This run uses the IHP SG13G2 PDK with a modified .lib file. The gates' delay, capacitance and power values were changed, so the results differ from those of the original IHP SG13G2. The other PDK files (.lef, .gds, wire RC) are unchanged.

**src/rtl/reg_writeback_queue_pkg.sv**
```systemverilog
// Shared writeback types: register index/data widths and the queue entry.
// Used by the register file, hazard unit and writeback queue.
package reg_writeback_queue_pkg;

  localparam int ADDR_W = 5;
  localparam int DATA_W = 32;

  localparam logic [ADDR_W-1:0] REG_ZERO = '0;

  typedef struct packed {
    logic [ADDR_W-1:0] rd;
    logic [DATA_W-1:0] data;
  } wbEntry_t;

endpackage

```
**src/rtl/reg_writeback_queue_wb_fifo.sv**
```systemverilog
// Generic DEPTH-entry FIFO, 2-wide enqueue (A before B), 1-wide dequeue.
// The raw entry array and read pointer are exposed for associative search.
module wb_fifo #(
  parameter type T     = logic [7:0],
  parameter int  DEPTH = 4
) (
  input  logic                       clk,
  input  logic                       rst_n,
  input  logic                       enqA,
  input  T                           dataA,
  input  logic                       enqB,
  input  T                           dataB,
  input  logic                       deq,
  output T                           head,
  output T                           entries [DEPTH],
  output logic [$clog2(DEPTH)-1:0]   rdPtr,
  output logic [$clog2(DEPTH):0]     count
);

  localparam int PW = $clog2(DEPTH);
  localparam int CW = PW + 1;

  T mem [DEPTH];

  logic [PW-1:0] wrPtr;
  logic [PW-1:0] wrPtrB;

  assign wrPtrB = enqA ? wrPtr + PW'(1) : wrPtr;

  // Storage carries no reset; validity is tracked by count alone.
  always_ff @(posedge clk) begin
    if (enqA) mem[wrPtr] <= dataA;
    if (enqB) mem[wrPtrB] <= dataB;
  end

  always_ff @(posedge clk or negedge rst_n) begin
    if (!rst_n) begin
      wrPtr <= '0;
      rdPtr <= '0;
      count <= '0;
    end else begin
      wrPtr <= wrPtr + PW'(enqA) + PW'(enqB);
      rdPtr <= rdPtr + PW'(deq);
      count <= count + CW'(enqA) + CW'(enqB) - CW'(deq);
    end
  end

  assign head    = mem[rdPtr];
  assign entries = mem;

endmodule

```
**src/rtl/reg_writeback_queue.sv**
```systemverilog
// Writeback queue feeding the register file write port.
// Define WB_FORWARD_EN to build the pending-write forwarding lookup.
module reg_writeback_queue
  import reg_writeback_queue_pkg::*;
#(
  parameter int DEPTH = 4
) (
  input  logic                       clk,
  input  logic                       rst_n,
  input  logic                       AluValid,
  input  logic [ADDR_W-1:0]          AluReg,
  input  logic [DATA_W-1:0]          AluData,
  output logic                       AluReady,
  input  logic                       MemValid,
  input  logic [ADDR_W-1:0]          MemReg,
  input  logic [DATA_W-1:0]          MemData,
  output logic                       MemReady,
  output logic                       RegWrite,
  output logic [ADDR_W-1:0]          WriteRegister,
  output logic [DATA_W-1:0]          WriteData,
  input  logic [ADDR_W-1:0]          LookupReg,
  output logic                       FwdHit,
  output logic [DATA_W-1:0]          FwdData,
  output logic [$clog2(DEPTH):0]     Count
);

  localparam int PW = $clog2(DEPTH);
  localparam int CW = PW + 1;

  wbEntry_t      head;
  wbEntry_t      lastOut;
  wbEntry_t      memEnt;
  wbEntry_t      aluEnt;
  wbEntry_t      entries [DEPTH];
  logic [PW-1:0] rdPtr;
  logic [CW-1:0] count;
  logic          memEnq;
  logic          aluEnq;

  // Load keeps the last free slot; ALU needs two when both are valid.
  assign MemReady = rst_n && (count <= CW'(DEPTH - 1));
  assign AluReady = rst_n && (MemValid ? (count <= CW'(DEPTH - 2))
                                       : (count <= CW'(DEPTH - 1)));

  assign memEnq = MemValid && MemReady && (MemReg != REG_ZERO);
  assign aluEnq = AluValid && AluReady && (AluReg != REG_ZERO);

  assign memEnt = '{rd: MemReg, data: MemData};
  assign aluEnt = '{rd: AluReg, data: AluData};

  wb_fifo #(
    .T     (wbEntry_t),
    .DEPTH (DEPTH)
  ) u_fifo (
    .clk     (clk),
    .rst_n   (rst_n),
    .enqA    (memEnq),
    .dataA   (memEnt),
    .enqB    (aluEnq),
    .dataB   (aluEnt),
    .deq     (RegWrite),
    .head    (head),
    .entries (entries),
    .rdPtr   (rdPtr),
    .count   (count)
  );

  assign RegWrite = (count != '0);
  assign Count    = count;

  always_ff @(posedge clk or negedge rst_n) begin
    if (!rst_n) lastOut <= '0;
    else if (RegWrite) lastOut <= head;
  end

  assign WriteRegister = RegWrite ? head.rd   : lastOut.rd;
  assign WriteData     = RegWrite ? head.data : lastOut.data;

`ifdef WB_FORWARD_EN
  // Walk oldest to youngest so the youngest match wins.
  always_comb begin
    FwdHit  = 1'b0;
    FwdData = '0;
    for (int k = 0; k < DEPTH; k++) begin
      if ((CW'(k) < count) && (LookupReg != REG_ZERO) &&
          (entries[rdPtr + PW'(k)].rd == LookupReg)) begin
        FwdHit  = 1'b1;
        FwdData = entries[rdPtr + PW'(k)].data;
      end
    end
  end
`else
  logic unusedFwd;

  always_comb begin
    unusedFwd = ^{LookupReg, rdPtr};
    for (int k = 0; k < DEPTH; k++)
      unusedFwd = unusedFwd ^ (^entries[k]);
  end

  assign FwdHit  = 1'b0;
  assign FwdData = '0;
`endif

endmodule
```
**config.mk**
```make
export PLATFORM = ihp-sg13g2
export DESIGN_NAME = reg_writeback_queue
export DESIGN_NICKNAME = d
export VERILOG_FILES = /design/src/rtl/reg_writeback_queue_pkg.sv /design/src/rtl/reg_writeback_queue_wb_fifo.sv /design/src/rtl/reg_writeback_queue.sv
export SDC_FILE = /design/constraint.sdc
export NUM_CORES = 1
export LEC_CHECK = 0
export BUFFER_PORTS_ARGS = -buffer_cell sg13g2_buf_2
export CORE_AREA = 20 20 199 202
export DETAILED_ROUTE_END_ITERATION = 6
export DIE_AREA = 0 0 219 222
export LIB_FILES = /design/modified/sg13g2_stdcell_typ_1p20V_25C.lib
export PLACE_DENSITY_LB_ADDON = 0.25
export SKIP_LAST_GASP = 1
export SYNTH_ARGS = -nofsm -noshare
export SYNTH_HDL_FRONTEND = slang
export SYNTH_HIERARCHICAL = 1
export SYNTH_SLANG_ARGS = --single-unit
```
**constraint.sdc**
```tcl
create_clock -name clk -period 1.9 [get_ports clk]
set_clock_uncertainty 0.2 [all_clocks]
set_input_delay 0.19 -clock clk [delete_from_list [all_inputs] [get_ports clk]]
set_output_delay 0.19 -clock clk [all_outputs]
set_load 0.05 [all_outputs]
```
**ihp-sg13g2_excerpts/config.mk**
```make
# From ihp-sg13g2/config.mk (excerpt)
# A value set with ?= is a default, which the design's own settings replace.
export DONT_USE_CELLS += \
sg13g2_lgcp_1 \
sg13g2_sighold \
sg13g2_slgcp_1 \
sg13g2_dfrbp_2
export IO_PLACER_V ?= Metal2
export IO_PLACER_H ?= Metal3
export CORE_MARGIN ?= 17.5
export PLACE_DENSITY ?= 0.65
export MIN_ROUTING_LAYER    ?= Metal2
export MAX_ROUTING_LAYER    ?= Metal5
```
**ihp-sg13g2_excerpts/tech.lef**
```lef
# From ihp-sg13g2/lef/sg13g2_tech.lef (excerpt)
LAYER Metal2
  TYPE ROUTING ;
  DIRECTION VERTICAL ;
  PITCH 0.48 ;
  WIDTH 0.20 ;
END Metal2
LAYER Metal3
  TYPE ROUTING ;
  DIRECTION HORIZONTAL ;
  PITCH 0.42 ;
  WIDTH 0.20 ;
END Metal3
LAYER Metal4
  TYPE ROUTING ;
  DIRECTION VERTICAL ;
  PITCH 0.48 ;
  WIDTH 0.20 ;
END Metal4
LAYER Metal5
  TYPE ROUTING ;
  DIRECTION HORIZONTAL ;
  PITCH 0.42 ;
  WIDTH 0.20 ;
END Metal5
# From ihp-sg13g2/lef/sg13g2_stdcell.lef (excerpt)
SITE CoreSite
  CLASS CORE ;
  SIZE 0.48 BY 3.78 ;
END CoreSite
```
**ihp-sg13g2_excerpts/setRC.tcl**
```tcl
# From ihp-sg13g2/setRC.tcl (excerpt)
# kohm/um and pF/um, for estimates until the routed wires are extracted.
set_layer_rc -layer Metal2 -resistance 2.53519E-03 -capacitance 1.69121E-04
set_layer_rc -layer Metal3 -resistance 1.54329E-03 -capacitance 1.82832E-04
set_layer_rc -layer Metal4 -resistance 6.31424E-04 -capacitance 1.66454E-04
set_layer_rc -layer Metal5 -resistance 6.84051E-04 -capacitance 8.57431E-05
set_wire_rc -signal -resistance 2.07259E-03 -capacitance 1.73072E-04
set_wire_rc -clock -resistance 2.48603E-03 -capacitance 1.44812E-04
```
**ihp-sg13g2_excerpts/modified/cells.lib**
```liberty
/* modified .lib: these are not the original PDK's values */
/* Excerpt of the modified library that the flow read. It holds, for a selection of cell families,
   the type with the most instances after synthesis. It also covers part of the worst setup path
   after synthesis. Some of that path's arcs have their delay table, with only the index points near
   the path's slews and loads. Where several tables fit an arc's edges, the slowest sets its delay;
   tables that set no delay on this path are left out. The other tables are samples, cut to their
   first index points. Other cells, attributes and tables are omitted. */
/* /design/modified/sg13g2_stdcell_typ_1p20V_25C.lib (modified) */
library (sg13g2_stdcell_typ_1p20V_25C) {
  delay_model : table_lookup;
  capacitive_load_unit (1,pf);
  leakage_power_unit : "1pW";
  time_unit : "1ns";
  voltage_unit : "1V";
  nom_voltage : 1.2;
  power_lut_template (POWER_7x7ds1) {
    variable_1 : input_transition_time;
    variable_2 : total_output_net_capacitance;
  }
  lu_table_template (TIMING_DELAY_7x7ds1) {
    variable_1 : input_net_transition;
    variable_2 : total_output_net_capacitance;
  }
  power_lut_template (passive_POWER_7x1ds1) {
    variable_1 : input_transition_time;
  }
  cell (sg13g2_a221oi_1) {
    area : 14.5152;
    pin (Y) {
      direction : "output";
      function : "!((A1*A2)+(B1*B2)+C1)";
      timing () {
        related_pin : "B2";
        timing_sense : negative_unate;
        timing_type : combinational;
        when : "(A1 * !A2 * B1 * !C1)";
        cell_rise (TIMING_DELAY_7x7ds1) {
          index_1 ("0.0186, 0.0966");
          index_2 ("0.001, 0.0234");
          values ( \
            "0.0794286, 0.227106", \
            "0.100838, 0.249817" \
          );
        }
      }
    }
    pin (A1) {
      direction : "input";
      capacitance : 0.00308521;
    }
    pin (A2) {
      direction : "input";
      capacitance : 0.00312257;
    }
    pin (B1) {
      direction : "input";
      capacitance : 0.00304151;
    }
    pin (B2) {
      direction : "input";
      capacitance : 0.00314141;
    }
    pin (C1) {
      direction : "input";
      capacitance : 0.00297014;
    }
  }
  cell (sg13g2_a22oi_1) {
    area : 10.8486;
    cell_leakage_power : 119.424;
    pin (Y) {
      direction : "output";
      function : "!((A1*A2)+(B1*B2))";
      internal_power () {
        related_pin : "B2";
        rise_power (POWER_7x7ds1) {
          index_1 ("0.0186, 0.0966");
          index_2 ("0.001, 0.0234, 0.039");
          values ( \
            "0.0027888, 0.00305214, 0.00303943", \
            "0.00250341, 0.00280845, 0.00287356" \
          );
        }
      }
    }
    pin (A1) {
      direction : "input";
      capacitance : 0.00322775;
    }
    pin (A2) {
      direction : "input";
      capacitance : 0.00321952;
    }
    pin (B1) {
      direction : "input";
      capacitance : 0.00315938;
    }
    pin (B2) {
      direction : "input";
      capacitance : 0.00313601;
    }
  }
  cell (sg13g2_and2_1) {
    area : 9.072;
    cell_leakage_power : 161.004;
    pin (X) {
      direction : "output";
      function : "(A*B)";
      timing () {
        related_pin : "A";
        timing_sense : positive_unate;
        timing_type : combinational;
        cell_rise (TIMING_DELAY_7x7ds1) {
          index_1 ("0.0186, 0.0966");
          index_2 ("0.001, 0.0234, 0.039");
          values ( \
            "0.0616567, 0.125626, 0.16627", \
            "0.0915931, 0.156468, 0.197041" \
          );
        }
      }
    }
    pin (A) {
      direction : "input";
      capacitance : 0.00213575;
    }
    pin (B) {
      direction : "input";
      capacitance : 0.00213034;
    }
  }
  cell (sg13g2_buf_1) {
    area : 7.2576;
    cell_leakage_power : 148.928;
    pin (X) {
      direction : "output";
      function : "A";
    }
    pin (A) {
      direction : "input";
      capacitance : 0.00212759;
    }
  }
  cell (sg13g2_buf_8) {
    area : 23.5872;
    pin (X) {
      direction : "output";
      function : "A";
      timing () {
        related_pin : "A";
        timing_sense : positive_unate;
        timing_type : combinational;
        cell_fall (TIMING_DELAY_7x7ds1) {
          index_1 ("0.0186, 0.0966");
          index_2 ("0.001, 0.1872, 0.312");
          values ( \
            "0.0724969, 0.147872, 0.188947", \
            "0.115228, 0.191994, 0.233138" \
          );
        }
      }
    }
    pin (A) {
      direction : "input";
      capacitance : 0.00805183;
    }
  }
  cell (sg13g2_dfrbpq_1) {
    area : 48.9888;
    cell_leakage_power : 658.566;
    pin (Q) {
      direction : "output";
      function : "IQ";
      timing () {
        related_pin : "CLK";
        timing_sense : non_unate;
        timing_type : rising_edge;
        cell_rise (TIMING_DELAY_7x7ds1) {
          index_1 ("0.0186, 0.0966, 0.174");
          index_2 ("0.0648, 0.108");
          values ( \
            "0.255924, 0.346776", \
            "0.284731, 0.375643", \
            "0.304131, 0.395015" \
          );
        }
      }
    }
    pin (CLK) {
      direction : "input";
      capacitance : 0.00282507;
      internal_power () {
        rise_power (passive_POWER_7x1ds1) {
          index_1 ("0.0186, 0.0966, 0.174");
          values ( \
            "0.0129248, 0.0124728, 0.0125037" \
          );
        }
      }
    }
    pin (D) {
      direction : "input";
      capacitance : 0.00144801;
    }
    pin (RESET_B) {
      direction : "input";
      capacitance : 0.00518839;
    }
    ff (IQ,IQN) {
      clear : "RESET_B'";
      clocked_on : "CLK";
      next_state : "D";
    }
  }
  cell (sg13g2_inv_1) {
    area : 5.4432;
    cell_leakage_power : 53.5527;
    pin (Y) {
      direction : "output";
      function : "!(A)";
      timing () {
        related_pin : "A";
        timing_sense : negative_unate;
        timing_type : combinational;
        cell_rise (TIMING_DELAY_7x7ds1) {
          index_1 ("0.0186, 0.0966");
          index_2 ("0.039, 0.0648, 0.108");
          values ( \
            "0.153764, 0.239418, 0.382686", \
            "0.20681, 0.292741, 0.436138" \
          );
        }
      }
    }
    pin (A) {
      direction : "input";
      capacitance : 0.00335492;
    }
  }
  cell (sg13g2_mux4_1) {
    area : 38.1024;
    cell_leakage_power : 585.869;
    pin (X) {
      direction : "output";
      function : "(A0*(!S0*!S1))+(A1*(S0*!S1))+(A2*(!S0*S1))+(A3*(S0*S1))";
      timing () {
        related_pin : "A0";
        timing_sense : positive_unate;
        timing_type : combinational;
        cell_rise (TIMING_DELAY_7x7ds1) {
          index_1 ("0.0186, 0.0966");
          index_2 ("0.001, 0.0234");
          values ( \
            "0.10587, 0.167225", \
            "0.131243, 0.192703" \
          );
        }
      }
      internal_power () {
        related_pin : "S1";
        rise_power (POWER_7x7ds1) {
          index_1 ("0.0186, 0.0966, 0.174");
          index_2 ("0.001, 0.0234");
          values ( \
            "0.0137575, 0.014311", \
            "0.0143003, 0.0149707", \
            "0.0148034, 0.0153105" \
          );
        }
      }
    }
    pin (A0) {
      direction : "input";
      capacitance : 0.00230939;
    }
    pin (A1) {
      direction : "input";
      capacitance : 0.00229058;
    }
    pin (A2) {
      direction : "input";
      capacitance : 0.00230827;
    }
    pin (A3) {
      direction : "input";
      capacitance : 0.00235953;
    }
    pin (S0) {
      direction : "input";
      capacitance : 0.00684649;
    }
    pin (S1) {
      direction : "input";
      capacitance : 0.00416498;
    }
  }
  cell (sg13g2_nand2_1) {
    area : 7.2576;
    cell_leakage_power : 85.3079;
    pin (Y) {
      direction : "output";
      function : "!(A*B)";
    }
    pin (A) {
      direction : "input";
      capacitance : 0.00291479;
    }
    pin (B) {
      direction : "input";
      capacitance : 0.0030079;
    }
  }
  cell (sg13g2_nand2b_1) {
    area : 9.072;
    pin (Y) {
      direction : "output";
      function : "!(!A_N*B)";
      timing () {
        related_pin : "B";
        timing_sense : negative_unate;
        timing_type : combinational;
        cell_fall (TIMING_DELAY_7x7ds1) {
          index_1 ("0.174, 0.3294");
          index_2 ("0.001, 0.0234");
          values ( \
            "0.0942824, 0.248539", \
            "0.117509, 0.312213" \
          );
        }
      }
    }
    pin (A_N) {
      direction : "input";
      capacitance : 0.0022646;
    }
    pin (B) {
      direction : "input";
      capacitance : 0.00305562;
    }
  }
  cell (sg13g2_nor2b_1) {
    area : 9.072;
    cell_leakage_power : 145.889;
    pin (Y) {
      direction : "output";
      function : "!(A+!B_N)";
    }
    pin (A) {
      direction : "input";
      capacitance : 0.00289425;
    }
    pin (B_N) {
      direction : "input";
      capacitance : 0.00224327;
    }
  }
  cell (sg13g2_nor3_2) {
    area : 16.3296;
    pin (Y) {
      direction : "output";
      function : "!(A+B+C)";
      timing () {
        related_pin : "B";
        timing_sense : negative_unate;
        timing_type : combinational;
        cell_fall (TIMING_DELAY_7x7ds1) {
          index_1 ("0.174, 0.3294");
          index_2 ("0.001, 0.0468");
          values ( \
            "0.0578821, 0.137442", \
            "0.0749643, 0.183404" \
          );
        }
      }
    }
    pin (A) {
      direction : "input";
      capacitance : 0.00570209;
    }
    pin (B) {
      direction : "input";
      capacitance : 0.00569428;
    }
    pin (C) {
      direction : "input";
      capacitance : 0.00551613;
    }
  }
  cell (sg13g2_o21ai_1) {
    area : 9.072;
    cell_leakage_power : 92.4472;
    pin (Y) {
      direction : "output";
      function : "!((A1+A2)*B1)";
      timing () {
        related_pin : "A1";
        timing_sense : negative_unate;
        timing_type : combinational;
        cell_rise (TIMING_DELAY_7x7ds1) {
          index_1 ("0.0186, 0.0966, 0.174");
          index_2 ("0.001, 0.0234, 0.039");
          values ( \
            "0.0534732, 0.178902, 0.264787", \
            "0.0762786, 0.204826, 0.290938", \
            "0.0911072, 0.227012, 0.313439" \
          );
        }
      }
    }
    pin (A1) {
      direction : "input";
      capacitance : 0.00350641;
    }
    pin (A2) {
      direction : "input";
      capacitance : 0.00347422;
    }
    pin (B1) {
      direction : "input";
      capacitance : 0.00333802;
    }
  }
  cell (sg13g2_or2_1) {
    area : 9.072;
    cell_leakage_power : 160.853;
    pin (X) {
      direction : "output";
      function : "(A+B)";
      timing () {
        related_pin : "A";
        timing_sense : positive_unate;
        timing_type : combinational;
        cell_rise (TIMING_DELAY_7x7ds1) {
          index_1 ("0.0186, 0.0966");
          index_2 ("0.001, 0.0234");
          values ( \
            "0.052421, 0.113777", \
            "0.0869833, 0.148826" \
          );
        }
      }
    }
    pin (A) {
      direction : "input";
      capacitance : 0.00293781;
    }
    pin (B) {
      direction : "input";
      capacitance : 0.00273357;
    }
  }
  cell (sg13g2_tiehi) {
    area : 7.2576;
    cell_leakage_power : 56.3241;
    pin (L_HI) {
      direction : "output";
      function : "1";
    }
  }
  cell (sg13g2_xnor2_1) {
    area : 14.5152;
    cell_leakage_power : 194.767;
    pin (Y) {
      direction : "output";
      function : "!(A^B)";
      timing () {
        related_pin : "B";
        timing_sense : positive_unate;
        timing_type : combinational;
        when : "A";
        cell_rise (TIMING_DELAY_7x7ds1) {
          index_1 ("0.0966, 0.174, 0.3294");
          index_2 ("0.001, 0.0234, 0.039");
          values ( \
            "0.132437, 0.222634, 0.279666", \
            "0.160616, 0.251993, 0.309298", \
            "0.20042, 0.295093, 0.352122" \
          );
        }
      }
    }
    pin (A) {
      direction : "input";
      capacitance : 0.00668993;
    }
    pin (B) {
      direction : "input";
      capacitance : 0.00605509;
    }
  }
}
```
# results with the modified .lib
# The excerpt's cells in the synthesized netlist
# synth_cell_usage
lib_cell	n	total_area_um2
dfrbpq_1	192	9405.8
nand2_1	179	1299.1
a22oi_1	139	1508.0
o21ai_1	87	789.3
inv_1	43	234.1
and2_1	42	381.0
buf_1	41	297.6
buf_8	38	896.3
mux4_1	37	1409.8
a221oi_1	14	203.2
nor2b_1	14	127.0
xnor2_1	6	87.1
nand2b_1	4	36.3
nor3_2	1	16.3
or2_1	1	9.1
tiehi	1	7.3
other types (19)	106	1593.0
total	945	18300.2

# Cell delays on the worst setup path before layout
# No wires, ideal clock.
# synth_launch
path_kind	register -> register
launch_clock_arrival_ns	0.0000
# synth_path_arcs
lib_cell	pins	edges	input_slew_ns	output_load_pF	cell_delay_ns	out_arrival_ns
dfrbpq_1	CLK -> Q	rise -> rise	0.0000	0.0754	0.2714	0.2714
nor3_2	B -> Y	rise -> fall	0.2369	0.0103	0.0834	0.3548
buf_8	A -> X	fall -> fall	0.0566	0.0491	0.1129	0.4678
buf_8	A -> X	fall -> fall	0.0401	0.0407	0.1004	0.5682
inv_1	A -> Y	fall -> rise	0.0360	0.0655	0.2536	0.8217
nand2b_1	B -> Y	rise -> fall	0.3241	0.0086	0.1823	1.0041
a21o_1	A2 -> X	fall -> fall	0.1241	0.0061	0.1144	1.1184
a221oi_1	B2 -> Y	fall -> rise	0.0278	0.0061	0.1155	1.2339
xnor2_1	B -> Y	rise -> rise	0.1074	0.0014	0.1381	1.3720
# synth_path_end
arrival_ns	1.3720
t_required_ns	1.5958
setup_slack_ns	0.2238

# results with the modified .lib
==> run metrics <==
outcome finished with violations; violated checks max-fanout violations, negative setup slack; DR WL Metal3 17580 µm; Worst Reg2Reg Path Length in Cells 8; Die Width 219 µm; First-pass DRT Iterations 4; Post-Syn Area 18310 µm²; Synth Warn # 4; post-route ant nets 0; Layout Nets 1475; Metal4 wire length 2511 µm; Peak supply drop 0.03120 V; most frequent CP cell buf_2; CP arrival 2.06 ns; # diodes 0; startpoint types primary input; Reg2Reg Setup Slack 0.08 ns; Crit Path Class primary input to flop; Core ar. 31720 µm²; hold path endpoint u_fifo/entries[77]$_DFF_P_; pre-CTS setup slack -0.1074 ns; most common cell in the synthesized netlist dfrbpq_1; worst-path maximum fanout 8; Worst-Margin Slew 0.3208 ns; Required @ worst endpoint 2.04 ns; clk sinks 192; ys flop type dfrbpq_1; WHS Path Cells 2; register bit total from synthesis 192; routability cong. 0.5352; synth cell count leaders 192 x dfrbpq_1, 179 x nand2_1, 139 x a22oi_1, 87 x o21ai_1, 43 x inv_1; first-pass GRT wire length 62510 µm; RSZ-0062 raised after global routing true; Crit. End Element flop; slowest CP cell dlygate4sd3_1; max-fanout violation count 1; clock buffer count from CTS 49; GRT Overall Usage 0.1120; H-Tree Depth 5; initial antenna violation count 0; Yosys top cell by area dfrbpq_1; Via Count 8529; worst min-delay path category flop to flop; power after layout 0.02156 W; FP Rows 47; slowest stage delay, CP 0.43 ns; Avg Vias per Cell 6.136; fin. max-slew vios 0; Setup violations, final 3; initial core utilization 0.5770; worst r2r src u_fifo/count[2]$_DFF_PN0_; endpoints failing hold 0; Die Height 222 µm; number of buffers on the longest clock path 3; Reg clk slew, reported paths 0.03 ns; share of cells above drive strength 1 0.1734; clock root cell buf_8; setup ws final -0.02580 ns; CTS tree done; Rel. slew slack 0.8720; DPL Wire Length 30010 µm; P per Cell Area 927.2 nW/µm²; crit path time final 1.926 ns; post-synthesis cell type count 35; DR iter-0 viols 586; Leak 787.3 nW; Max Cap Violations 0; Detailed Route WL 41170 µm; IO Pins 159; DRC viols 0; top post-synthesis cells by area dfrbpq_1 51%, a22oi_1 8.2%, mux4_1 7.7%, nand2_1 7.1%, buf_8 4.9%; Die Area 48620 µm²; Mean Syn Cell Area 19.37 µm²; period utilization 1.014; grt total ovfl 0; vias in the first global route 8699; worst path cell trace dlygate4sd3_1 > buf_2 > nor4_1 > a221oi_1 > buf_8 > buf_2 > o21ai_1 > a21o_1 > buf_2 > nand2_1 > nand2_1; largest net degree at the start of global routing 17; Port Buf Inserts 120; Seq/Total Area, Yosys 0.5140; FF-to-FF End u_fifo/entries[96]$_DFF_P_; Cells after Synth 945; n_taps 0; worst-skew pair later-pin latency 0.43 ns; Fmax 519.3 MHz; Synth top area share 0.5140; Synth-to-Final Area Change 27.03%; Metal2 WL 21070 µm; DR WL/cell 29.62 µm; min-delay src u_fifo/entries[77]$_DFF_P_
worst max path at each step:
| stage | from | to | slack, ns |
|---|---|---|---|
| CTS | u_fifo/count[0]$_DFF_PN0_ | WriteData[8] | -0.01 |
| floorplan | u_fifo/count[1]$_DFF_PN0_ | u_fifo/count[2]$_DFF_PN0_ | 0.22 |
| global placement | MemValid | u_fifo/entries[27]$_DFF_P_ | -0.05 |
| finish | AluReg[1] | u_fifo/entries[17]$_DFF_P_ | -0.03 |
| detailed placement | MemValid | u_fifo/entries[27]$_DFF_P_ | -0.11 |
| global route | AluReg[1] | u_fifo/entries[100]$_DFF_P_ | -0.05 |
placed cells by master (no fill, tap or decap), types with 3 or more instances in the layout:
cell	instances
dlygate4sd3_1	75
buf_8	53
xnor2_1	6
mux4_1	37
mux2_1	37
tiehi	148
buf_1	80
buf_2	135
o21ai_1	87
a21o_1	4
inv_1	43
nor2b_1	14
a22oi_1	139
buf_4	27
nand3b_1	3
dfrbpq_1	191
buf_16	17
and2_1	42
a21oi_2	3
tielo	33
a221oi_1	14
nand2_1	179
nand2b_1	4
metal layers:
metal / part of all wire / global-route usage
Metal4: 0.061 / 0.005801
Metal3: 0.43 / 0.1699
Metal5: 0.00015 / 0
Metal2: 0.51 / 0.2870
state kept, by name, summed over array words and instances, names as in the netlist:
register,cells
lastOut,37
u_fifo/count,3
u_fifo/entries,148
u_fifo/rdPtr,2
u_fifo/wrPtr,2
cells by family after synthesis:
group           count (synthesis)  share of synthesized area
compound gates                247                     0.1412
flops                         192                     0.5140
xor+xnor                        7                   0.005552
mux                            74                     0.1137
buf+inv                       164                     0.1115
other cells                     2                  0.0007932
simple gates                  259                     0.1132
stage by stage:
step                      setup TNS, ns  hold WS, ns  std cells  cell area [µm²]    util
after floorplan                       0      0.01332       1124            19600       -
after global placement          -0.7262      0.02223       1258            20250  0.6382
after detailed placement         -2.376      0.02661       1258            20250  0.6382
after CTS                     -0.009621      0.03278       1389            23160  0.7300
after global routing            -0.8015      0.04335       1390            23250  0.7330
final                          -0.03085      0.03202       1390            23250  0.7330
what timing repair did:
| action | CTS | global route |
|---|---|---|
| hold buffers | 75 | 0 |
| setup endpoints to repair | 45 | 115 |
| hold endpoints to repair | 151 | 0 |
| gates resized for setup | 19 | 19 |
| gates cloned | 0 | 0 |
| setup buffers | 7 | 1 |
| pin swaps | 1 | 2 |
worst max-delay path, delay by kind of cell:
family / cells / cell delay [ns]
compound gates: 3 / 0.46
simple gates: 3 / 0.41
buf+inv: 5 / 1.00
area by class of cell:
cell class | instances | area, µm²
inverter | 43 | 234.1
clock buffer | 49 | 1504
fill | 1308 | 8470
multi-input combinational | 587 | 6855
tie | 181 | 1314
sequential | 192 | 9408
timing repair buffer | 338 | 3939
report_power, final:
| group | internal (W) | switching, W |
|---|---|---|
| combinational | 0.00427 | 0.00370 |
| sequential | 0.00929 | 0.000556 |
| clock | 0.00253 | 0.00122 |
(Power assumes the default switching activity.)
